===== src/rtl/cpu_pkg.sv =====
// Shared constants and types for the instruction fetch stage.
// The optional IFETCH_MISALIGN_CHECK_EN build uses the HALT state declared here.
package cpu_pkg;

    localparam int D_WIDTH = 32;
    localparam int A_WIDTH = 32;
    localparam logic [A_WIDTH-1:0] RESET_PC = 32'h0000_0000;
    localparam logic [D_WIDTH-1:0] NOP = 32'h0000_0013;

    typedef enum logic [1:0] {
        IDLE = 2'd0,
        REQ  = 2'd1,
        WAIT = 2'd2,
        HALT = 2'd3
    } fetch_state_t;

    typedef struct packed {
        logic [D_WIDTH-1:0] instr;
        logic [A_WIDTH-1:0] pc;
    } buf_entry_t;

    function automatic logic [A_WIDTH-1:0] next_pc(input logic [A_WIDTH-1:0] pc);
        return pc + A_WIDTH'(4);
    endfunction

endpackage


===== src/rtl/ifetch_unit_if.sv =====
// Instruction memory request/response channel between the fetch stage and memory.
// The fetch stage drives the request side as master; memory is the slave.
interface ifetch_unit_if #(
    parameter int A_WIDTH = cpu_pkg::A_WIDTH,
    parameter int D_WIDTH = cpu_pkg::D_WIDTH
) ();

    logic               imem_req_valid;
    logic               imem_req_ready;
    logic [A_WIDTH-1:0] imem_req_addr;
    logic               imem_rsp_valid;
    logic [D_WIDTH-1:0] imem_rsp_data;

    modport master (
        output imem_req_valid,
        output imem_req_addr,
        input  imem_req_ready,
        input  imem_rsp_valid,
        input  imem_rsp_data
    );

    modport slave (
        input  imem_req_valid,
        input  imem_req_addr,
        output imem_req_ready,
        output imem_rsp_valid,
        output imem_rsp_data
    );

endinterface


===== src/rtl/ifetch_buf.sv =====
// Small synchronous FIFO holding fetched {instr, pc} entries ahead of the instruction register.
// Push and pop in the same cycle are accepted even when full; flush empties it in one cycle.
module ifetch_buf #(
    parameter type entry_t = cpu_pkg::buf_entry_t,
    parameter int  DEPTH   = 2
) (
    input  logic                     clk,
    input  logic                     rst_n,
    input  logic                     push,
    input  entry_t                   push_data,
    input  logic                     pop,
    input  logic                     flush,
    output entry_t                   head,
    output logic [$clog2(DEPTH):0]   count,
    output logic                     full,
    output logic                     empty
);

    localparam int PTR_W = $clog2(DEPTH);
    localparam int CNT_W = PTR_W + 1;

    entry_t             mem [DEPTH];
    logic [PTR_W-1:0]   rd_ptr;
    logic [PTR_W-1:0]   wr_ptr;
    logic [CNT_W-1:0]   cnt;
    logic               do_push;
    logic               do_pop;

    assign empty   = (cnt == '0);
    assign full    = (cnt == CNT_W'(DEPTH));
    assign do_pop  = pop && !empty;
    assign do_push = push && (!full || do_pop);
    assign head    = mem[rd_ptr];
    assign count   = cnt;

    // DEPTH is a power of two, so the pointers wrap naturally.
    always_ff @(posedge clk or negedge rst_n) begin
        if (!rst_n) begin
            rd_ptr <= '0;
            wr_ptr <= '0;
            cnt    <= '0;
        end else if (flush) begin
            rd_ptr <= '0;
            wr_ptr <= '0;
            cnt    <= '0;
        end else begin
            if (do_push) begin
                wr_ptr <= wr_ptr + PTR_W'(1);
            end
            if (do_pop) begin
                rd_ptr <= rd_ptr + PTR_W'(1);
            end
            cnt <= cnt + CNT_W'(do_push) - CNT_W'(do_pop);
        end
    end

    always_ff @(posedge clk) begin
        if (do_push && !flush) begin
            mem[wr_ptr] <= push_data;
        end
    end

endmodule


===== src/rtl/ifetch_unit.sv =====
// Fetch stage: owns the PC, keeps one request outstanding and buffers responses for the IR.
// Define IFETCH_MISALIGN_CHECK_EN to trap misaligned redirects (fetch_misalign + HALT).
module ifetch_unit #(
    parameter int                 D_WIDTH   = cpu_pkg::D_WIDTH,
    parameter int                 A_WIDTH   = cpu_pkg::A_WIDTH,
    parameter logic [A_WIDTH-1:0] RESET_PC  = cpu_pkg::RESET_PC,
    parameter int                 BUF_DEPTH = 2
) (
    input  logic                 clk,
    input  logic                 rst_n,
    ifetch_unit_if.master        imem,
    input  logic                 redirect_valid,
    input  logic [A_WIDTH-1:0]   redirect_pc,
    input  logic                 stall,
    output logic [D_WIDTH-1:0]   isu,
    output logic                 ir_en,
    output logic [A_WIDTH-1:0]   pc_out
`ifdef IFETCH_MISALIGN_CHECK_EN
    ,
    output logic                 fetch_misalign
`endif
);

    import cpu_pkg::*;

    localparam int CNT_W = $clog2(BUF_DEPTH) + 1;

    typedef struct packed {
        logic [D_WIDTH-1:0] instr;
        logic [A_WIDTH-1:0] pc;
    } entry_t;

    fetch_state_t       state_q;
    fetch_state_t       state_d;
    logic [A_WIDTH-1:0] pc_q;
    logic [A_WIDTH-1:0] pc_d;
    logic [A_WIDTH-1:0] req_pc_q;
    logic [A_WIDTH-1:0] req_pc_d;
    logic               drop_q;
    logic               drop_d;
    logic [A_WIDTH-1:0] target_pc;
    logic               misalign_hit;
    logic               req_valid;
    logic               accepted;
    logic               can_issue;
    logic [CNT_W-1:0]   free_slots;

    logic               buf_push;
    logic               buf_pop;
    logic               buf_flush;
    logic               buf_full;
    logic               buf_empty;
    logic [CNT_W-1:0]   buf_count;
    entry_t             buf_head;
    entry_t             buf_wdata;

`ifdef IFETCH_MISALIGN_CHECK_EN
    assign target_pc    = redirect_pc;
    assign misalign_hit = redirect_valid && (redirect_pc[1:0] != 2'b00);
`else
    assign target_pc    = redirect_pc & ~A_WIDTH'(3);
    assign misalign_hit = 1'b0;
`endif

    // The slot of an in-flight request is already spoken for.
    assign free_slots = CNT_W'(BUF_DEPTH) - buf_count - CNT_W'(state_q == WAIT);
    assign can_issue  = (free_slots != '0);
    assign accepted   = req_valid && imem.imem_req_ready;

    always_comb begin
        state_d   = state_q;
        pc_d      = pc_q;
        req_pc_d  = req_pc_q;
        drop_d    = drop_q;
        req_valid = 1'b0;
        buf_push  = 1'b0;
        buf_flush = 1'b0;

        case (state_q)
            IDLE: begin
                state_d = REQ;
            end
            REQ: begin
                req_valid = can_issue;
                if (req_valid && imem.imem_req_ready) begin
                    pc_d     = next_pc(pc_q);
                    req_pc_d = pc_q;
                    state_d  = WAIT;
                end
            end
            WAIT: begin
                if (imem.imem_rsp_valid) begin
                    buf_push = !drop_q && (!buf_full || buf_pop);
                    drop_d   = 1'b0;
                    state_d  = REQ;
                end
            end
            HALT: begin
                state_d = HALT;
            end
            default: begin
                state_d = IDLE;
            end
        endcase

        // A redirect overrides everything above; a request already in memory is
        // marked so that its response is thrown away when it arrives.
        if (redirect_valid) begin
            buf_flush = 1'b1;
            buf_push  = 1'b0;
            pc_d      = target_pc;
            if (misalign_hit || state_q == HALT) begin
                state_d = HALT;
                drop_d  = 1'b0;
            end else begin
                case (state_q)
                    REQ: begin
                        if (accepted) begin
                            drop_d  = 1'b1;
                            state_d = WAIT;
                        end else begin
                            state_d = IDLE;
                        end
                    end
                    WAIT: begin
                        if (imem.imem_rsp_valid) begin
                            drop_d  = 1'b0;
                            state_d = REQ;
                        end else begin
                            drop_d  = 1'b1;
                            state_d = WAIT;
                        end
                    end
                    default: begin
                        state_d = REQ;
                    end
                endcase
            end
        end
    end

    always_ff @(posedge clk or negedge rst_n) begin
        if (!rst_n) begin
            state_q  <= IDLE;
            pc_q     <= RESET_PC;
            req_pc_q <= RESET_PC;
            drop_q   <= 1'b0;
        end else begin
            state_q  <= state_d;
            pc_q     <= pc_d;
            req_pc_q <= req_pc_d;
            drop_q   <= drop_d;
        end
    end

`ifdef IFETCH_MISALIGN_CHECK_EN
    always_ff @(posedge clk or negedge rst_n) begin
        if (!rst_n) begin
            fetch_misalign <= 1'b0;
        end else if (misalign_hit) begin
            fetch_misalign <= 1'b1;
        end
    end
`endif

    assign buf_wdata.instr = imem.imem_rsp_data;
    assign buf_wdata.pc    = req_pc_q;

    ifetch_buf #(
        .entry_t (entry_t),
        .DEPTH   (BUF_DEPTH)
    ) u_buf (
        .clk       (clk),
        .rst_n     (rst_n),
        .push      (buf_push),
        .push_data (buf_wdata),
        .pop       (buf_pop),
        .flush     (buf_flush),
        .head      (buf_head),
        .count     (buf_count),
        .full      (buf_full),
        .empty     (buf_empty)
    );

    assign imem.imem_req_valid = req_valid;
    assign imem.imem_req_addr  = pc_q;

    assign ir_en   = !buf_empty && !stall && !redirect_valid;
    assign buf_pop = ir_en;
    assign isu     = buf_empty ? '0 : buf_head.instr;
    assign pc_out  = buf_empty ? '0 : buf_head.pc;

endmodule


===== src/flat_wrapper.sv =====
// flat-port wrapper written by rule: the top's interface ports become plain ports
module ifetch_unit_flat import cpu_pkg::*;
#(
    parameter int                 D_WIDTH   = cpu_pkg::D_WIDTH,
    parameter int                 A_WIDTH   = cpu_pkg::A_WIDTH,
    parameter logic [A_WIDTH-1:0] RESET_PC  = cpu_pkg::RESET_PC,
    parameter int                 BUF_DEPTH = 2
)
  (clk, rst_n, redirect_valid, redirect_pc, stall, isu, ir_en, pc_out, imem_imem_req_valid, imem_imem_req_addr, imem_imem_req_ready, imem_imem_rsp_valid, imem_imem_rsp_data);
  ifetch_unit_if #(.A_WIDTH(A_WIDTH), .D_WIDTH(D_WIDTH)) imem_i ();
  input  logic clk;
  input  logic rst_n;
  input  logic redirect_valid;
  input  logic [A_WIDTH-1:0] redirect_pc;
  input  logic stall;
  output logic [D_WIDTH-1:0] isu;
  output logic ir_en;
  output logic [A_WIDTH-1:0] pc_out;
  output wire logic [$bits(imem_i.imem_req_valid)-1:0] imem_imem_req_valid;
  output wire logic [$bits(imem_i.imem_req_addr)-1:0] imem_imem_req_addr;
  input wire logic [$bits(imem_i.imem_req_ready)-1:0] imem_imem_req_ready;
  input wire logic [$bits(imem_i.imem_rsp_valid)-1:0] imem_imem_rsp_valid;
  input wire logic [$bits(imem_i.imem_rsp_data)-1:0] imem_imem_rsp_data;
  assign imem_imem_req_valid = imem_i.imem_req_valid;
  assign imem_imem_req_addr = imem_i.imem_req_addr;
  assign imem_i.imem_req_ready = imem_imem_req_ready;
  assign imem_i.imem_rsp_valid = imem_imem_rsp_valid;
  assign imem_i.imem_rsp_data = imem_imem_rsp_data;
  ifetch_unit #(.D_WIDTH(D_WIDTH), .A_WIDTH(A_WIDTH), .RESET_PC(RESET_PC), .BUF_DEPTH(BUF_DEPTH)) u_core (.clk(clk), .rst_n(rst_n), .imem(imem_i), .redirect_valid(redirect_valid), .redirect_pc(redirect_pc), .stall(stall), .isu(isu), .ir_en(ir_en), .pc_out(pc_out));
endmodule

===== config.mk =====
export PLATFORM = asap7
export DESIGN_NAME = ifetch_unit_flat
export DESIGN_NICKNAME = d
export VERILOG_FILES = /design/src/rtl/cpu_pkg.sv /design/src/rtl/ifetch_unit_if.sv /design/src/rtl/ifetch_buf.sv /design/src/rtl/ifetch_unit.sv /design/src/flat_wrapper.sv
export SDC_FILE = /design/constraint.sdc
export NUM_CORES = 1
export LEC_CHECK = 0
export BUFFER_PORTS_ARGS = -buffer_cell BUFx3_ASAP7_75t_R
export CORE_MARGIN = 1
export CORE_UTILIZATION = 50
export CORNER = BC
export CTS_CLUSTER_SIZE = 8
export DETAILED_ROUTE_END_ITERATION = 16
export PLACE_DENSITY_LB_ADDON = 0.05
export SLEW_MARGIN = 20
export SYNTH_ARGS = -nofsm -noshare
export SYNTH_HDL_FRONTEND = slang
export SYNTH_SLANG_ARGS = --single-unit

===== constraint.sdc =====
# times in ps, capacitances in fF
create_clock -name clk -period 290 [get_ports clk]
set_clock_uncertainty 20 [all_clocks]
set_input_delay 29 -clock clk [delete_from_list [all_inputs] [get_ports clk]]
set_output_delay 29 -clock clk [all_outputs]
set_load 5 [all_outputs]

### Yosys cells after proc, flatten, opt, wreduce, memory -nomap -nowiden

Memories as Yosys holds them, arrays and structs flattened.
Cells that the tools add are included.

* bits in writable memories: 128
* register bits after elaboration: 71
* memory bits (read-only): 0
* latch bits: 0
* output and inout port bits: 98
* memories kept: 1
* logic and storage cells: 79
* bits of input ports: 70

* order comparisons: 0
* equality and inequality tests: 6
* mux-type cells: 32
* div/mod/pow operators: 0
* $add $sub $neg: 7
* bitwise gates (word level): 0
* reduce and logical (&&, ||, !) cells: 26
* multipliers: 0
* shifts and indexed selects: 0

Memory list
* u_core.u_buf.mem: words 2, bits a word 64, rd ports 1, clocked after Yosys merged registers in 0, write ports 1, line ifetch_buf.sv:22 `entry_t mem [DEPTH];`

Operator list (count)
* two-way mux 32 bit: 5
* adder 32 x 3 -> 32 bit, second input constant: 1
* two-way mux 1 bit: 17
* two-way mux 2 bit: 7
* nonzero test 2 bit: 5
* logical AND 1 bit: 8
* one-hot mux 2 bit (4 select lines): 1
* equality test 2 bit, second input constant: 3
* logical NOT 1 bit: 6
* AND reduction 2 bit: 3
* logical NOT 2 bit: 2
* one-hot mux 2 bit (2 select lines): 1
* subtractor 2 x 1 -> 2 bit: 2
* inequality test 3 x 2 -> 1 bit, second input constant: 1
* inequality test 3 bit, second input constant: 1
* adder 1 bit, second input constant: 2
* adder 2 x 1 -> 2 bit: 1
* equality test 2 x 1 -> 1 bit, second input constant: 1
* logical OR 1 bit: 2
* one-hot mux 1 bit (2 select lines): 1
* subtractor 2 bit, first input constant: 1

### Logic depth before layout (Yosys ltp)

Gate-level depths: netlist of the first run.

* depth after elaboration: 13
* mapped depth: 8
* mapped depth without buffers: 6

### Hierarchy

A second synthesis of the first run with hierarchy kept.

* cell total of the unflattened synthesis: 1120
* area total of the unflattened synthesis: 148.031 µm²

Modules (own cells, without submodules)
* ifetch_buf: cells an instance 665, area an instance 89.200 µm², instances 1, seq. area each 38.841 µm²
* ifetch_unit: cells an instance 455, area an instance 58.830 µm², instances 1, seq. area each 23.882 µm²

### Worst setup path before layout of the first run

No wires, ideal clock.

* path type: register to register
* start: register u_core.pc_q[12] (netlist: u_core.imem.imem_req_addr[12])
* end: register u_core.pc_q[27] (netlist: u_core.imem.imem_req_addr[27])
* period minus slack after synthesis: 226.7 ps
* required time: 254.7 ps
* data arrival time: 191.4 ps
* stages on the path, launching flop included: 6
* slack: 63.3 ps
* setup time: 15.3 ps
* buffers on the path: 0
* cell sequence: DFFASRHQNx1 OR5x1 OR4x1 OR5x1 AO32x1 OAI21x1

* word-level cells in the longest chain between the ends: 4

RTL lines
* start, declared: line ifetch_unit.sv:35 `logic [A_WIDTH-1:0] pc_q;`
* start signal, assigned: line ifetch_unit.sv:150 `pc_q <= pc_d;`
* adder 32 x 3 -> 32 bit: line cpu_pkg.sv:23 `return pc + A_WIDTH'(4);`
* two-way mux 32 bit: line ifetch_unit.sv:85 `if (req_valid && imem.imem_req_ready) begin`
* two-way mux 32 bit: line ifetch_unit.sv:79 `case (state_q)`
* two-way mux 32 bit: line ifetch_unit.sv:108 `if (redirect_valid) begin`

No other way between the ends. The select of a mux whose other input is x is not followed.
A chain may end at the register's enable or synchronous reset.

### Worst setup path in the final report of the first run

* start: register u_core.u_buf.rd_ptr
* end: output port pc_out[19]

* word-level cells in the longest chain between the ends: 2

RTL lines
* start, declared: line ifetch_buf.sv:23 `logic [PTR_W-1:0] rd_ptr;`
* start signal, assigned: line ifetch_buf.sv:51 `rd_ptr <= rd_ptr + PTR_W'(1);`
* memory (2 x 64 bit)
* two-way mux 32 bit: line ifetch_unit.sv:191 `assign pc_out = buf_empty ? '0 : buf_head.pc;`
* end, declared: line flat_wrapper.sv:18 `output logic [A_WIDTH-1:0] pc_out;`

No other way between the ends.

==> impl_metrics.yaml, run 1 <==
outcome:
  status: "finished with violations"
  violations: "negative setup slack"
hold_path:
  timing.hold.worst.class: "in -> reg"
  hold_depth: 6
final_layout:
  seqCellArea_um2: 61.6
  nets: 1517
  diodes: 0
  multi_input_comb_area_um2: 62.2
  syn_to_final_growth_pct: 32.2
  layout-drive-gt1-share_pct: 52.5
  final.fill_count: 1461
die:
  floorplan.core_area_um2: 264
  die-width_um: 18.4
  dieArea_um2: 337
  starting_density_pct: 50.6
  die-height_um: 18.4
  floorplan.io_pins: 168
  fp-row-count: 60
grt:
  grt_pass1_vias: 9280
  gr-total-overflow: 0
  grt_start_max_net_pins: 81
  all_layer_global_routing_usage_pct: 9.82
  grt_first_pass_wirelength_um: 4430
drt:
  drt-wirelength-per-cell_um: 1.72
  wl_um: 2720
  detail-route-antenna-nets: 0
  detail_route.iter0.violations: 147
  detail_route.vias_per_cell: 6.35
  dr_total_vias: 10000
  dr.pass1.iters: 4
  route.detailed.drc: 0
sta:
  timing_worst_slew_pin_value_ps: 241
  hold-worst-slack_ps: 3.73
  report.final.slew_viol_count: 0
  final_min_period_over_clock_period_pct: 101
  finalSetupTns_ps: -10.5
  report.final.hold_viol_count: 0
  final_critical_path_setup_slack_ps: -2.53
  max_freq_ghz: 3.42
  setup_viol_count_final: 7
  finalWorstPathRequiredPeriod_ps: 293
  worst_slew_margin_rel_pct: 24.7
job:
  max_cap_violations: 0
clock_tree:
  clock_latency_on_the_worst_skew_pair_ps: 65
  cts_tree: "done"
  clock_tree.htree_level_count: 4
  cts_bufs_inserted: 17
  ctsLongestPathBuffers: 2
  count_of_clock_tree_sinks: 191
  clk_pin_slew_worst_paths_ps: 14
  cts.root.buffer_cell: "BUFx4_ASAP7_75t_R"
critical_path:
  end_kind: "primary output"
  critical_path_class: "reg -> out"
  worst-endpoint-required_ps: 241
  reg2reg_depth: 7
  start_kind: "register"
  timing.critical_path.fanout_max: 80
  crit_arrival_ps: 244
synth:
  postSynth.asyncResetShare_pct: 35.1
  yosys_most_used_dff: "DFFHQNx1_ASAP7_75t_R"
  area_of_the_mapped_netlist_um2: 134
  synth_cells: 980
  number_of_library_cell_types_mapped_by_synthesis: 40
  yosys_warnings: 1
  synth.yosys.seq_area_share_pct: 46.0
  ys_seq_elements: 191
  syn-mean-instance-area_um2: 0.136
placement:
  detailed_place_hpwl_um: 1710
  numPortBuffers: 161
  gp_congestion: 0.523
pwr:
  power.sequential.fraction_pct: 46.5
  maximum_vdd_ir_drop_mv: 9.19
  total_leakage_power_uw: 0.115
  netSwitchingPower_uw: 1170
  netSwitchingFraction_pct: 31.9
  comb_power_share_pct: 30.7
  p_int_uw: 2500
  pwr_density_cell_nw_per_um2: 20800
  total_power_uw: 3670
  pwr-share-clk_pct: 22.9
-- synth_stat cells, types with 2 or more instances --
| master | count | area (um2) |
|---|---|---|
| OA21x2_ASAP7_75t_R | 95 | 9.70 |
| AO21x1_ASAP7_75t_R | 59 | 5.16 |
| AND4x1_ASAP7_75t_R | 10 | 1.02 |
| AOI21x1_ASAP7_75t_R | 33 | 3.85 |
| NAND3x1_ASAP7_75t_R | 3 | 0.481 |
| OAI21x1_ASAP7_75t_R | 2 | 0.233 |
| NOR2x1_ASAP7_75t_R | 10 | 0.875 |
| AND5x1_ASAP7_75t_R | 5 | 0.583 |
| OR2x2_ASAP7_75t_R | 3 | 0.262 |
| OR5x1_ASAP7_75t_R | 5 | 0.583 |
| OR4x1_ASAP7_75t_R | 5 | 0.510 |
| NOR3x1_ASAP7_75t_R | 2 | 0.321 |
| BUFx2_ASAP7_75t_R | 59 | 4.30 |
| AOI211x1_ASAP7_75t_R | 3 | 0.525 |
| INVx1_ASAP7_75t_R | 107 | 4.68 |
| OA211x2_ASAP7_75t_R | 64 | 7.46 |
| AO22x1_ASAP7_75t_R | 4 | 0.525 |
| AND3x1_ASAP7_75t_R | 12 | 1.05 |
| AND2x2_ASAP7_75t_R | 87 | 7.61 |
| AO31x2_ASAP7_75t_R | 7 | 1.63 |
| BUFx3_ASAP7_75t_R | 9 | 0.787 |
| OR3x1_ASAP7_75t_R | 13 | 1.14 |
| XNOR2x2_ASAP7_75t_R | 17 | 2.73 |
| DFFHQNx1_ASAP7_75t_R | 124 | 36.2 |
| DFFASRHQNx1_ASAP7_75t_R | 67 | 25.4 |
| NAND2x1_ASAP7_75t_R | 161 | 14.1 |
-- flip-flops by register name (all words and copies together) (netlist names) --
signal,count
u_core.imem.imem_req_addr,30
u_core.state_q,2
u_core.req_pc_q,30
u_core.u_buf.mem,124
u_core.u_buf.wr_ptr,1
u_core.u_buf.rd_ptr,1
u_core.drop_q,1
u_core.u_buf.count,2
-- worst max-delay path: stages, from the launching register on --
cell	delay, ps
DFFASRHQNx1_ASAP7_75t_R	46
BUFx6f_ASAP7_75t_R	31
NAND2x1_ASAP7_75t_R	28
OA211x2_ASAP7_75t_R	22
BUFx3_ASAP7_75t_R	17
-- stage by stage --
step	worst slack, ps	utilization, %	instances	instance area [um2]
finish	-2.53	66.9	1580	177
global route	-3.08	66.9	1580	177
CTS	4.78	66.7	1574	176
detailed placement	44.9	57.2	1281	151
global placement	45.4	57.2	1281	151
floorplan	63.3	-	1049	137
-- power groups by stage --
| stage | Sequential, uW | Clock [uW] | Combinational [uW] |
|---|---|---|---|
| 4_1_cts | 1710 | 849 | 1120 |
| 2_1_floorplan | 1700 | 0 | 813 |
| 3_5_place_dp | 1740 | 0 | 951 |
| 5_1_grt | 1720 | 875 | 1180 |
| 3_3_place_gp | 1740 | 0 | 946 |
| 6_report | 1710 | 840 | 1130 |
-- cells in the final DEF, fill, tap and decap left out, types with 3 or more instances in the layout --
| cell type | count |
|---|---|
| XNOR2x2_ASAP7_75t_R | 17 |
| TIEHIx1_ASAP7_75t_R | 67 |
| BUFx2_ASAP7_75t_R | 264 |
| INVx6_ASAP7_75t_R | 3 |
| OR4x1_ASAP7_75t_R | 5 |
| NAND2x1_ASAP7_75t_R | 159 |
| OA21x2_ASAP7_75t_R | 95 |
| INVx1_ASAP7_75t_R | 107 |
| AO31x2_ASAP7_75t_R | 7 |
| BUFx3_ASAP7_75t_R | 179 |
| AO21x1_ASAP7_75t_R | 59 |
| OR3x1_ASAP7_75t_R | 12 |
| NAND3x1_ASAP7_75t_R | 3 |
| AND4x1_ASAP7_75t_R | 10 |
| INVx5_ASAP7_75t_R | 4 |
| AO22x1_ASAP7_75t_R | 4 |
| OA211x2_ASAP7_75t_R | 64 |
| DFFASRHQNx1_ASAP7_75t_R | 67 |
| TIELOx1_ASAP7_75t_R | 4 |
| AND3x1_ASAP7_75t_R | 11 |
| AOI211x1_ASAP7_75t_R | 3 |
| OR5x1_ASAP7_75t_R | 5 |
| DFFHQNx1_ASAP7_75t_R | 124 |
| NOR2x1_ASAP7_75t_R | 10 |
| AND2x2_ASAP7_75t_R | 87 |
| BUFx6f_ASAP7_75t_R | 5 |
| AOI21x1_ASAP7_75t_R | 33 |
| OR2x2_ASAP7_75t_R | 3 |
| AND5x1_ASAP7_75t_R | 5 |
| BUFx10_ASAP7_75t_R | 16 |
-- path summary, 6_finish.rpt --
check | from | endpoint | slack, ps
max | u_core.u_buf.rd_ptr$_DFFE_PN0P_ | pc_out[19] | -3
min | redirect_pc[14] | u_core.imem.imem_req_addr[14]$_DFFE_PN0P_ | 4
max reg2reg | u_core.state_q[0]$_DFFE_PN0P_ | u_core.u_buf.mem[0][35]$_DFFE_PP_ | 25
min reg2reg | u_core.u_buf.mem[0][8]$_DFFE_PP_ | u_core.u_buf.mem[0][8]$_DFFE_PP_ | 16
max in group asynchronous | rst_n | u_core.req_pc_q[28]$_DFFE_PN0P_ | 189
min in group asynchronous | rst_n | u_core.u_buf.rd_ptr$_DFFE_PN0P_ | 12
-- cell families after synthesis --
group / synth area share, %
flip-flops: 46.0
AO/OA/AOI/OAI: 22.6
buffers and inverters: 7.51
other: 0.0654
XOR/XNOR: 2.04
AND/OR/NAND/NOR: 21.7
-- layout make-up --
class	instances	share of cell area, %
tie	71	1.76
clock inverter	12	1.15
inverter	109	2.72
sequential	191	34.8
timing repair buffer	448	20.2
clock buffer	20	2.21
multi-input combinational	609	35.2
tap	120	1.98
-- timing repair --
item / in CTS / in global routing
setup buffers: 0 / 4
hold buffers: 261 / 2
setup endpoints to repair: 62 / 58
hold endpoints to repair: 168 / 2
pin swaps: 0 / 1
resized for setup: 3 / 1
-- metal layers --
| metal | share of wire [%] | routed length, um | global-route usage (%) |
|---|---|---|---|
| M4 | 7.8 | 211 | 2.47 |
| M6 | 0 | 0 | 0 |
| M7 | 0 | 0 | 0 |
| M2 | 41 | 1100 | 23.6 |
| M5 | 2.6 | 70 | 2.58 |
| M3 | 49 | 1330 | 19.5 |
No activity file was read; power rests on OpenSTA's default activity.
==> run 2: changes to the inputs <==
==> constraint.sdc (replaced) <==
# times in ps, capacitances in fF
create_clock -name clk -period 290 [get_ports clk]
set_clock_uncertainty 20 [all_clocks]
set_input_delay 14.5 -clock clk [delete_from_list [all_inputs] [get_ports clk]]
set_output_delay 14.5 -clock clk [all_outputs]
set_load 5 [all_outputs]
==> impl_metrics.yaml, run 2 (same netlist as run 1, synthesis figures left out) <==
hold_path:
  timing.hold.worst.start: "imem_imem_rsp_data[2]"
  timing.hold.worst.class: "in -> reg"
drt:
  wirelength_m2_um: 1170
  route.detailed.drc: 0
  m3WireLength_um: 1460
  wl_m4_um: 224
  detail_route.iter0.violations: 188
  dr_total_vias: 10400
  dr.pass1.iters: 4
  drt-wirelength-per-cell_um: 1.77
  detail_route.vias_per_cell: 6.32
  detail-route-antenna-nets: 0
  wl_um: 2920
critical_path:
  critical_path.reg2reg.startpoint: "u_core.state_q[0]$_DFFE_PN0P_"
  crit_path_cells: "BUFx6f > NAND2x1 > OA211x2 > BUFx3"
  worst_path_max_delay_cell: "DFFASRHQNx1_ASAP7_75t_R"
  critPathLaunch: "u_core.u_buf.rd_ptr$_DFFE_PN0P_"
  critical_path_class: "reg -> out"
  end_kind: "primary output"
  r2r_setup_slack_ps: 23
  crit_arrival_ps: 245
  buffers_inverters_on_critical_path: 2
  worst-endpoint-required_ps: 256
  critical-path-top-delay-family: "buffers and inverters"
  timing.critical_path.fanout_max: 88
  start_kind: "register"
  crit_path_max_incr_delay_ps: 47
clock_tree:
  count_of_clock_tree_sinks: 191
  ctsLongestPathBuffers: 2
  clock_tree.htree_level_count: 4
  clock_latency_on_the_worst_skew_pair_ps: 65
  clk_pin_slew_worst_paths_ps: 15
  cts.root.buffer_cell: "BUFx4_ASAP7_75t_R"
  cts_bufs_inserted: 17
  cts_tree: "done"
die:
  floorplan.core_area_um2: 264
  fp-row-count: 60
  floorplan.io_pins: 168
  die-width_um: 18.4
  dieArea_um2: 337
  die-height_um: 18.4
  starting_density_pct: 50.6
final_layout:
  largest-register: "u_core.u_buf.mem"
  final_cell_mix: "BUFx2_ASAP7_75t_R, BUFx3_ASAP7_75t_R, NAND2x1_ASAP7_75t_R"
  layout-drive-gt1-share_pct: 54.7
  largest_reg_flops: 124
  layout.cells.most_common: "BUFx2_ASAP7_75t_R"
  nets: 1591
  syn_to_final_growth_pct: 37.5
  diodes: 0
placement:
  detailed_place_hpwl_um: 1760
  gp_congestion: 0.521
  numPortBuffers: 161
sta:
  report.final.hold_viol_count: 0
  setup_viol_count_final: 0
  finalWorstPathRequiredPeriod_ps: 280
  timing_worst_slew_pin_value_ps: 142
  final_min_period_over_clock_period_pct: 96.5
  worst_slew_margin_rel_pct: 55.6
  finalSetupTns_ps: 0
  grt_setup_unrepaired: "no"
  report.final.slew_viol_count: 0
  max_freq_ghz: 3.57
grt:
  all_layer_global_routing_usage_pct: 10.0
  grt_first_pass_wirelength_um: 4490
  grt_pass1_vias: 9304
  gr-total-overflow: 0
  grt_start_max_net_pins: 89
pwr:
  total_power_uw: 3830
  maximum_vdd_ir_drop_mv: 9.14
  total_leakage_power_uw: 0.119
  pwr_density_cell_nw_per_um2: 20800
job:
  max_cap_violations: 0
outcome:
  status: "completed"
run 2: path summary, 6_finish.rpt:
check | depth (start not counted) | endpoint
worst max-delay path | 4 | isu[3]
worst min-delay path | 7 | u_core.u_buf.mem[1][34]$_DFFE_PP_
worst max register to register | 7 | u_core.u_buf.mem[0][36]$_DFFE_PP_
worst min register to register | 1 | u_core.u_buf.mem[0][8]$_DFFE_PP_
max in group asynchronous | 8 | u_core.imem.imem_req_addr[16]$_DFFE_PN0P_
min in group asynchronous | 7 | u_core.imem.imem_req_addr[14]$_DFFE_PN0P_
run 2: layer usage:
metal  part of all wire [%]  GRT usage, %
M2                       40          23.9
M3                       50          20.2
M4                      7.7          2.91
M5                      2.2          2.08
M6                        0             0
M7                        0             0
run 2: metrics by stage:
stage	instances	setup slack, ps	instance area (um2)	hold slack [ps]	utilization, %
2_1_floorplan	1049	63.3	137	-22.4	-
6_report	1654	10.2	184	2.67	69.6
4_1_cts	1575	4.09	178	-42.1	67.4
5_1_grt	1654	3.87	184	0.516	69.6
3_3_place_gp	1280	34.1	151	6.86	57.3
3_5_place_dp	1280	32.4	151	7.01	57.3
run 2: area by class of cell:
type / instances / area (um2)
Fill cell: 1362 / 80.3
Multi-Input combinational cell: 609 / 62.1
Sequential cell: 191 / 61.6
Timing Repair Buffer: 522 / 41.5
Clock buffer: 24 / 5.34
Inverter: 109 / 4.81
Tap cell: 120 / 3.50
Tie cell: 71 / 3.11
Clock inverter: 8 / 2.01
run 2: timing repair:
item                                   CTS  global route
gates resized for setup                  0             2
setup endpoints to repair                0            62
endpoints found under the hold margin  198           148
setup buffers                            0             0
hold buffers                           263            79
run 2: worst register-to-register path, stage delays in order, from the launching register on:
cell and delay [ps]:
DFFASRHQNx1_ASAP7_75t_R 56, NAND2x1_ASAP7_75t_R 12, OR4x1_ASAP7_75t_R 38, OR3x2_ASAP7_75t_R 34, BUFx6f_ASAP7_75t_R 21, NAND2x1_ASAP7_75t_R 47
OA21x2_ASAP7_75t_R 18, BUFx2_ASAP7_75t_R 13
run 2: power breakdown:
group / switching (uW) / internal [uW] / leakage, uW
logic: 499 / 659 / 0.0864
clock network: 416 / 549 / 0.00600
registers: 262 / 1440 / 0.0267
total: 1180 / 2650 / 0.119
